## config.mk

```make
export PLATFORM = ihp-sg13g2
export DESIGN_NAME = alu_cmd_sequencer
export DESIGN_NICKNAME = d
export VERILOG_FILES = /design/src/rtl/alu_cmd_sequencer.sv
export SDC_FILE = /design/constraint.sdc
export NUM_CORES = 1
export LEC_CHECK = 0
export BUFFER_PORTS_ARGS = -buffer_cell sg13g2_buf_2
export CAP_MARGIN = 20
export CORE_MARGIN = 30
export CORE_UTILIZATION = 58
export CTS_BUF_LIST = sg13g2_buf_8
export DETAILED_ROUTE_END_ITERATION = 12
export PLACE_DENSITY = 0.83
export SYNTH_ARGS = -nofsm -noshare
export SYNTH_HDL_FRONTEND = slang
export SYNTH_SLANG_ARGS = --single-unit
```

## constraint.sdc

```tcl
create_clock -name clock -period 2.5 [get_ports clock]
set_input_delay 0.25 -clock clock [delete_from_list [all_inputs] [get_ports clock]]
set_output_delay 0.25 -clock clock [all_outputs]
set_load 0.1 [all_outputs]
```

## src/rtl/alu_cmd_sequencer.sv

```systemverilog
// Command-queue controller for the 16-bit ALU: buffers {opcode, a, b} commands,
// drives the ALU operand/accumulator registers and returns result/error responses.
module alu_cmd_sequencer #(
   parameter int CMD_DEPTH = 4,
   parameter int FAST_LAT  = 1,
   parameter int SLOW_LAT  = 3
) (
   input  logic        clock,
   input  logic        reset,
   input  logic        cmd_valid,
   output logic        cmd_ready,
   input  logic [5:0]  cmd_opcode,
   input  logic [15:0] cmd_a,
   input  logic [15:0] cmd_b,
   output logic [15:0] alu_a,
   output logic [15:0] alu_b,
   output logic [15:0] alu_acc,
   output logic [5:0]  alu_opcode,
   input  logic [31:0] alu_out,
   input  logic        alu_err,
   output logic        rsp_valid,
   input  logic        rsp_ready,
   output logic [31:0] rsp_data,
   output logic        rsp_err,
   output logic        busy,
   output logic        err_sticky,
   input  logic        err_clear
);

   localparam int AW      = $clog2(CMD_DEPTH);
   localparam int CW      = AW + 1;
   localparam int MAX_LAT = (SLOW_LAT > FAST_LAT) ? SLOW_LAT : FAST_LAT;
   localparam int LW      = (MAX_LAT > 1) ? $clog2(MAX_LAT) : 1;
   localparam logic [5:0] OP_CLR = 6'd0;
   localparam logic [5:0] OP_NOP = 6'd25;

   typedef struct packed {
      logic [5:0]  opcode;
      logic [15:0] a;
      logic [15:0] b;
   } cmd_t;

   typedef enum logic [1:0] {IDLE, WAIT, RESP} state_t;

   cmd_t            mem [CMD_DEPTH];
   cmd_t            head;
   logic [AW-1:0]   wr_ptr, rd_ptr;
   logic [CW-1:0]   count;
   logic            full, empty, push;
   logic            pop, done, accept;
   logic [LW-1:0]   lat_cnt;
   logic            illegal;
   state_t          state, state_nxt;

   function automatic logic is_slow(input logic [5:0] op);
      return op inside {6'd4, 6'd5, 6'd8, 6'd9, 6'd16, 6'd17, 6'd20, 6'd21};
   endfunction

   function automatic logic is_err_op(input logic [5:0] op);
      return op inside {6'd4, 6'd5, 6'd6, 6'd7, 6'd9, 6'd16, 6'd17, 6'd18, 6'd19, 6'd21};
   endfunction

   // Illegal opcodes skip the ALU wait entirely (one-cycle latency).
   function automatic logic [LW-1:0] lat_m1(input logic [5:0] op);
      if (op > OP_NOP)  return '0;
      else if (is_slow(op)) return LW'(SLOW_LAT - 1);
      else              return LW'(FAST_LAT - 1);
   endfunction

   assign full      = (count == CW'(CMD_DEPTH));
   assign empty     = (count == '0);
   assign cmd_ready = !full;
   assign push      = cmd_valid && cmd_ready;
   assign head      = mem[rd_ptr];
   assign busy      = (state != IDLE) || !empty;
   assign illegal   = (alu_opcode > OP_NOP);

   always_ff @(posedge clock) begin
      if (push) mem[wr_ptr] <= '{opcode: cmd_opcode, a: cmd_a, b: cmd_b};
   end

   always_ff @(posedge clock or posedge reset) begin
      if (reset) begin
         wr_ptr <= '0;
         rd_ptr <= '0;
         count  <= '0;
      end else begin
         if (push) wr_ptr <= wr_ptr + 1'b1;
         if (pop)  rd_ptr <= rd_ptr + 1'b1;
         case ({push, pop})
            2'b10:   count <= count + 1'b1;
            2'b01:   count <= count - 1'b1;
            default: count <= count;
         endcase
      end
   end

   always_ff @(posedge clock or posedge reset) begin
      if (reset) state <= IDLE;
      else       state <= state_nxt;
   end

   always_comb begin
      state_nxt = state;
      pop       = 1'b0;
      done      = 1'b0;
      accept    = 1'b0;
      case (state)
         IDLE: if (!empty) begin
            pop       = 1'b1;
            state_nxt = WAIT;
         end
         WAIT: if (lat_cnt == '0) begin
            done      = 1'b1;
            state_nxt = RESP;
         end
         RESP: if (rsp_ready) begin
            accept    = 1'b1;
            state_nxt = IDLE;
         end
         default: state_nxt = IDLE;
      endcase
   end

   always_ff @(posedge clock or posedge reset) begin
      if (reset) begin
         alu_a      <= '0;
         alu_b      <= '0;
         alu_acc    <= '0;
         alu_opcode <= OP_NOP;
         lat_cnt    <= '0;
         rsp_valid  <= 1'b0;
         rsp_data   <= '0;
         rsp_err    <= 1'b0;
         err_sticky <= 1'b0;
      end else begin
         if (pop) begin
            alu_a      <= head.a;
            alu_b      <= head.b;
            alu_opcode <= head.opcode;
            lat_cnt    <= lat_m1(head.opcode);
         end else if (state == WAIT && !done) begin
            lat_cnt <= lat_cnt - 1'b1;
         end
         // The ALU error line is not self-clearing, so mask it to error-capable opcodes.
         if (done) begin
            rsp_valid <= 1'b1;
            rsp_data  <= (alu_opcode == OP_CLR || illegal) ? 32'd0 : alu_out;
            rsp_err   <= illegal || (is_err_op(alu_opcode) && alu_err);
         end
         if (accept) begin
            rsp_valid  <= 1'b0;
            alu_opcode <= OP_NOP;
            if (alu_opcode == OP_CLR)                   alu_acc <= '0;
            else if (alu_opcode != OP_NOP && !illegal)  alu_acc <= alu_out[15:0];
         end
         err_sticky <= (err_sticky && !err_clear) || (accept && rsp_err);
      end
   end

endmodule

```

==> results of run 1 <==
[path summary, 6_finish.rpt]
path                            start           end  cells after the start
max                          count[0]     mem[3][1]                      6
min                         rsp_ready      state[1]                      2
max reg2reg                  count[0]     mem[3][1]                      6
min reg2reg                alu_acc[9]    alu_acc[9]                      2
max in group asynchronous       reset  rsp_data[30]                      5
min in group asynchronous       reset    alu_acc[6]                      2
[kinds of logic (layout without fill, tap and decap cells)]
logic type	count (synthesis)	after routing	synth area share [%]
multiplexers	223	223	24.3
AO/OA/AOI/OAI	65	65	3.07
AND/OR/NAND/NOR	118	118	4.93
flip-flops	252	252	62.3
buffers and inverters	80	305	4.72
XOR/XNOR	9	9	0.660
other	1	152	0.0366
[synth_stat cells, types with 4 or more instances]
cell        n  area, um2
buf_1      15        109
buf_2      22        200
buf_4       4       58.1
buf_8      13        307
dfrbpq_1  252      12300
inv_1      23        125
mux2_1    185       3360
mux4_1     38       1450
nand2_1    58        421
nand2b_1    6       54.4
nand3_1    23        209
nor2_1      9       65.3
nor3_1      5       45.4
o21ai_1    57        517
xnor2_1     7        102
[flip-flops by register name, summed over array words and instances (netlist names)]
name        count
alu_opcode      6
lat_cnt         2
alu_b          16
rd_ptr          2
rsp_data       32
mem           152
alu_a          16
rsp_err         1
wr_ptr          2
count           3
alu_acc        16
state           2
rsp_valid       1
err_sticky      1
[final cells by class]
| class | instances | area (um2) | area share, % |
|---|---|---|---|
| flip-flops and latches | 252 | 12300 | 53.3 |
| multi-input cells | 415 | 6520 | 28.2 |
| repair buffers | 240 | 2080 | 8.98 |
| tie cells | 152 | 1100 | 4.77 |
| clock buffers | 41 | 967 | 4.18 |
| inverters | 23 | 125 | 0.541 |
| clock inverters | 1 | 10.9 | 0.0470 |
[stage by stage]
stage	hold slack, ps	util (%)	total power (uW)
finish	141	69.2	17700
global route	110	69.2	18400
CTS	120	69.2	17800
detailed placement	276	66.3	15600
global placement	271	66.3	15400
floorplan	288	-	14300
[routing by layer]
metal   up-vias  global-route usage (%)  share of wire, %
Metal5        -                       0                 0
Metal4        0                       0              0.20
Metal3       19                    13.5                49
Metal2     2889                    17.5                50
Metal1     3494                       -                 -
[power breakdown]
part           internal, uW  total [uW]  switching, uW
clock                  1210        2180            962
sequential             8210        8960            748
combinational          2660        6540           3870
total                 12100       17700           5580
==> out/qor.txt, run 1 <==
Max FO, Critical Path - 8
First-pass GRT wire length - 52100 um
Final wirelength - 35000 um
CP Buf/Inv Count - 2
Worst Setup Slack, final - 860 ps
Via count - 6402
Maximum VDD drop - 7590 uV
Hold Crit Class - in -> reg
# hold bufs at CTS - 0
Setup crit start kind - register
Vias in the first global route - 7148
Tap Count - 0
Placed cell area - 0.0222 mm2
CP max stage cell - nand3_1
Clock skew - 5.24 ps
Ports - 167
Nets - 1201
Max-cap violations - 0
H-Tree Depth - 3
Area growth, synth to finish - 16.9%
DR vias/cell - 5.70
Width of the die - 245 um
Number of warnings issued by yosys - 1
Initial antenna violation count - 0
Crit-path cells - nor2_2 -> a21oi_2 -> nand3_1 -> buf_2 -> buf_2 -> mux2_1
Most frequent cells in the layout - dfrbpq_1 (252), mux2_1 (185), buf_2 (177)
HPWL Detailed - 27700 um
Post-synth top flop - dfrbpq_1
Most common cell after layout, fill and taps aside - dfrbpq_1
Leakage power - 0.818 uW
Metal4 WL - 70 um
Measured slew at the worst slew-check pin - 442 ps
Row cnt - 48
Outcome - finished clean
Flops & latches, synth - 252
Avg Inst Size Synth - 26.5 um2
Netlist cell types - 33
Pre-antenna DRT Iters - 4
Clk slew on worst S/H paths - 30 ps
Slack of the worst reg-to-reg path - 860 ps
Gr usage total - 7.64%
Worst skew pair latency - 280 ps
Clock root cell - buf_8
Chip height - 245 um
Crit. End Element - register
Fin area - 0.0231 mm2
Worst slack, placed - 845 ps
Setup bufs post-CTS - 0
Total gr overflow - 0
Worst path arrival time - 1800 ps
GP Congestion - 0.598
Post-Syn Area - 0.0198 mm2
Post-layout minimum cycle time - 1640 ps
Post-cts resize count - 0
Crit path max-delay family - simple AND/OR/NAND/NOR gates
Share of cells above drive strength 1 - 19.9%
Cells after synthesis - 748
Inst Count DP - 1082
Worst path required time - 2660 ps
Detail Route Antenna Nets - 0
Post-Layout Cell Count - 1124
I/O Buffers - 166
Final setup fails - 0
Most frequent CP cell - buf_2
Setup TNS - 0 ps
Routed wire per std cell - 31.1 um
Clock buffer depth - 3
Drt drc - 0
CTS tree - built
Initial core utilization - 59.2%
RSZ-0062 raised after global routing - false
WS Path Type - reg -> reg
Sequential area share after synthesis - 62.3%
Filler Cell Count - 1381
Final period util - 65.6%
Slew Viols, Final - 0
Detailed Route Iter0 Violations - 236
Max-fanout violation count - 0
Power Density - 763 mW/mm2
Die area - 0.0599 mm2
Ant. Diodes - 0
Largest net degree at the start of global routing - 9
F_max - 610 MHz
Metal2 WL - 17600 um
Crit-path max cell delay - 400 ps
Relative slew margins - 82.4%
Core ar. - 0.0334 mm2
CTS buffer count - 41
Clk sinks - 252
Metal3 wire len - 17300 um
Final Hold Viols - 0
Power figures use the tool's default switching activity.
==> inputs of run 2 (changes only) <==
--- a/config.mk
+++ b/config.mk
@@ -5,13 +5,14 @@
 export SDC_FILE = /design/constraint.sdc
 export NUM_CORES = 1
 export LEC_CHECK = 0
+export ABC_AREA = 1
 export BUFFER_PORTS_ARGS = -buffer_cell sg13g2_buf_2
 export CAP_MARGIN = 20
 export CORE_MARGIN = 30
-export CORE_UTILIZATION = 58
+export CORE_UTILIZATION = 53
 export CTS_BUF_LIST = sg13g2_buf_8
 export DETAILED_ROUTE_END_ITERATION = 12
-export PLACE_DENSITY = 0.83
+export PLACE_DENSITY = 0.79
 export SYNTH_ARGS = -nofsm -noshare
 export SYNTH_HDL_FRONTEND = slang
 export SYNTH_SLANG_ARGS = --single-unit
==> constraint.sdc (replaced) <==
create_clock -name clock -period 1.5 [get_ports clock]
set_input_delay 0.15 -clock clock [delete_from_list [all_inputs] [get_ports clock]]
set_output_delay 0.15 -clock clock [all_outputs]
set_load 0.1 [all_outputs]
==> out/qor.txt, run 2 <==
Power Density - 1190 mW/mm2 (+56%)
Measured slew at the worst slew-check pin - 283 ps (-159 ps)
Most frequent cells in the layout - o21ai_1 (313), dfrbpq_1 (252), nand2_1 (202)
Largest register FFs - 152 (unchanged)
Ant. Diodes - 0 (unchanged)
Max-cap violations - 0 (unchanged)
Hold Crit Class - in -> reg
Netlist cell types - 28 (-15%)
Detailed Route Iter0 Violations - 339 (+44%)
Crit. End Element - register
Top cell type's share of synthesized area - 59.6% (-2.7 points)
Die area - 0.0664 mm2 (+11%)
Final Hold Viols - 0 (unchanged)
Routed wire per std cell - 24.1 um (-22%)
WS Path Type - reg -> reg
Biggest register - mem
Clock network fraction of design power - 12.5% (+0.2 points)
Tap Count - 0 (unchanged)
Worst path arrival time - 1480 ps (-320 ps)
Post-cts resize count - 0 (unchanged)
Post-synth top flop - dfrbpq_1
Top post-synthesis cells by area - dfrbpq_1 (60%), o21ai_1 (14%), nand2_1 (7.1%)
Nets - 1697 (+41%)
Post-layout minimum cycle time - 1340 ps (-303 ps)
Worst Setup Slack, final - 163 ps (-697 ps)
Clock root cell - buf_8
Metal2 WL - 20100 um (+14%)
# hold bufs at CTS - 0 (unchanged)
Initial antenna violation count - 0 (unchanged)
Final setup fails - 0 (unchanged)
Chip height - 258 um (+5.3%)
CTS tree - built
HPWL Detailed - 31200 um (+12%)
Clk slew on worst S/H paths - 30 ps (about the same)
Sequential area share after synthesis - 59.6% (-2.7 points)
Int Power - 18600 uW (+54%)
Clk sinks - 252 (unchanged)
Worst path required time - 1640 ps (-1020 ps)
RSZ-0062 raised after global routing - false
Ports - 167 (unchanged)
CP max stage cell - dfrbpq_1
Switching Power - 10400 uW (+86%)
Clock skew - 10.6 ps (+5.31 ps)
Placed cell area - 0.0234 mm2 (+5.6%)
Utilization after layout - 62.9% (-6.3 points)
Core ar. - 0.0388 mm2 (+16%)
CTS buffer count - 41 (unchanged)
Max-fanout violation count - 0 (unchanged)
Outcome - finished clean
Final period util - 89.2% (+24 points)
Worst slack, placed - 185 ps (-660 ps)
DR vias/cell - 5.43 (-4.7%)
Inst Count DP - 1578 (+46%)
Crit-path max cell delay - 220 ps (-180 ps)
Crit-path cells - nor2_2 -> nand2_2 -> nand2_2 -> inv_4 -> nand3_1 -> buf_8 -> buf_1 -> buf_1 -> o21ai_1
Net Sw Frac - 35.8% (+4.2 points)
Most common cell in the netlist - o21ai_1
Most common cell after layout, fill and taps aside - o21ai_1
Fin area - 0.0244 mm2 (+5.3%)
Row cnt - 52 (+8.3%)
Setup TNS - 0 ps (unchanged)
Cells after synthesis - 1185 (+58%)
Register share of total power - 50.0% (-0.7 points)
Metal4 WL - 453 um (+550%)
Leading area contributor after synthesis - dfrbpq_1
Gr usage total - 7.59% (-0.047 points)
Initial core utilization - 53.4% (-5.8 points)
Largest net degree at the start of global routing - 9 (unchanged)
Slew Viols, Final - 0 (unchanged)
Metal3 wire len - 18500 um (+7.1%)
Via count - 8792 (+37%)
Post-Layout Cell Count - 1620 (+44%)
I/O Buffers - 166 (unchanged)
Detail Route Antenna Nets - 0 (unchanged)
Max FO, Critical Path - 8 (unchanged)
Share of cells above drive strength 1 - 16.4% (-3.5 points)
Drt drc - 0 (unchanged)
Relative slew margins - 88.7% (+6.3 points)
H-Tree Depth - 3 (unchanged)
Vias in the first global route - 9058 (+27%)
Post-Syn Area - 0.0207 mm2 (+4.6%)
Combinational fraction of design power - 37.5% (+0.5 points)
First-pass GRT wire length - 59600 um (+14%)
Final wirelength - 39100 um (+12%)
Top flop regs - mem (152), rsp_data (32)
Synth cell count leaders - o21ai_1 (313), dfrbpq_1 (252), nand2_1 (202)
F_max - 748 MHz (+23%)
Worst skew pair latency - 280 ps (about the same)
Area growth, synth to finish - 17.7%
Setup bufs post-CTS - 0 (unchanged)
Clock buffer depth - 3 (unchanged)
Avg Inst Size Synth - 17.5 um2 (-34%)
Flops & latches, synth - 252 (unchanged)
Pre-antenna DRT Iters - 4 (unchanged)
Maximum VDD drop - 51000 uV (+570%)
Filler Cell Count - 1963 (+42%)
GP Congestion - 0.575 (-3.7%)
Leakage power - 1.04 uW (+28%)
Width of the die - 258 um (+5.3%)
Total gr overflow - 0 (unchanged)
Number of warnings issued by yosys - 1 (unchanged)
Setup crit start kind - register
## run 2: cell types whose count changed in the layout (fill, tap and decap cells not counted), sizes merged, moves of 2 or more
cell,delta
nor3,-5
or2,-3
nand3,+29
nor2,+31
inv,+118
xnor2,-4
mux4,-38
mux2,-151
nand2b,-3
a21oi,+35
nand3b,-2
o21ai,+256
buf,+80
nand2,+158
## run 2: area by class of cell
class / instances / area, um2 / share of cell area, %
flip-flops and latches: 252 / 12300 / 50.6
clock buffers: 41 / 967 / 3.97
repair buffers: 320 / 2740 / 11.2
clock inverters: 1 / 10.9 / 0.0446
tie cells: 152 / 1100 / 4.52
inverters: 141 / 804 / 3.30
multi-input cells: 713 / 6410 / 26.3
## run 2: critical path, delay by kind of cell (launching register included)
kind	cells	cell delay, ps
compound gates	1	120
buf+inv	4	450
flops	1	220
simple gates	4	400
## run 2: layer usage
layer	vias to the layer above	GRT usage [%]	part of all wire, %
Metal1	4791	-	-
Metal2	3900	18.0	52
Metal3	101	12.9	47
Metal4	0	0	1.2
Metal5	-	0	0
## run 2: kinds of logic after synthesis
family / count (synthesis) / share of synthesized area [%]
xor+xnor: 4 / 0.280
mux: 34 / 2.98
other cells: 1 / 0.0350
buf+inv: 219 / 9.41
compound gates: 354 / 15.6
simple gates: 321 / 12.1
flops: 252 / 59.6
## run 2: through the flow
stage	hold WS (ps)	total power (uW)
floorplan	231	23000
global placement	277	25100
detailed placement	281	25400
CTS	22.3	29100
global route	17.2	30400
finish	42.6	29000
## run 2: final timing paths
kind | endpoint | startpoint | cells past startpoint | slack [ps]
setup / recovery | mem[1][9] | count[0] | 9 | 160
hold / removal | state[1] | rsp_ready | 2 | 40
setup reg to reg | mem[1][9] | count[0] | 9 | 160
hold reg to reg | mem[0][10] | mem[0][10] | 2 | 290
max in group asynchronous | alu_acc[10] | reset | 4 | 910
min in group asynchronous | rsp_data[4] | reset | 2 | 150
## run 2: power by group through the flow
stage / registers (uW) / clock network [uW] / logic [uW]
floorplan: 17700 / 0 / 5300
global placement: 14500 / 0 / 10600
detailed placement: 14600 / 0 / 10900
CTS: 14500 / 3680 / 10900
global route: 14700 / 3920 / 11800
finish: 14500 / 3630 / 10900
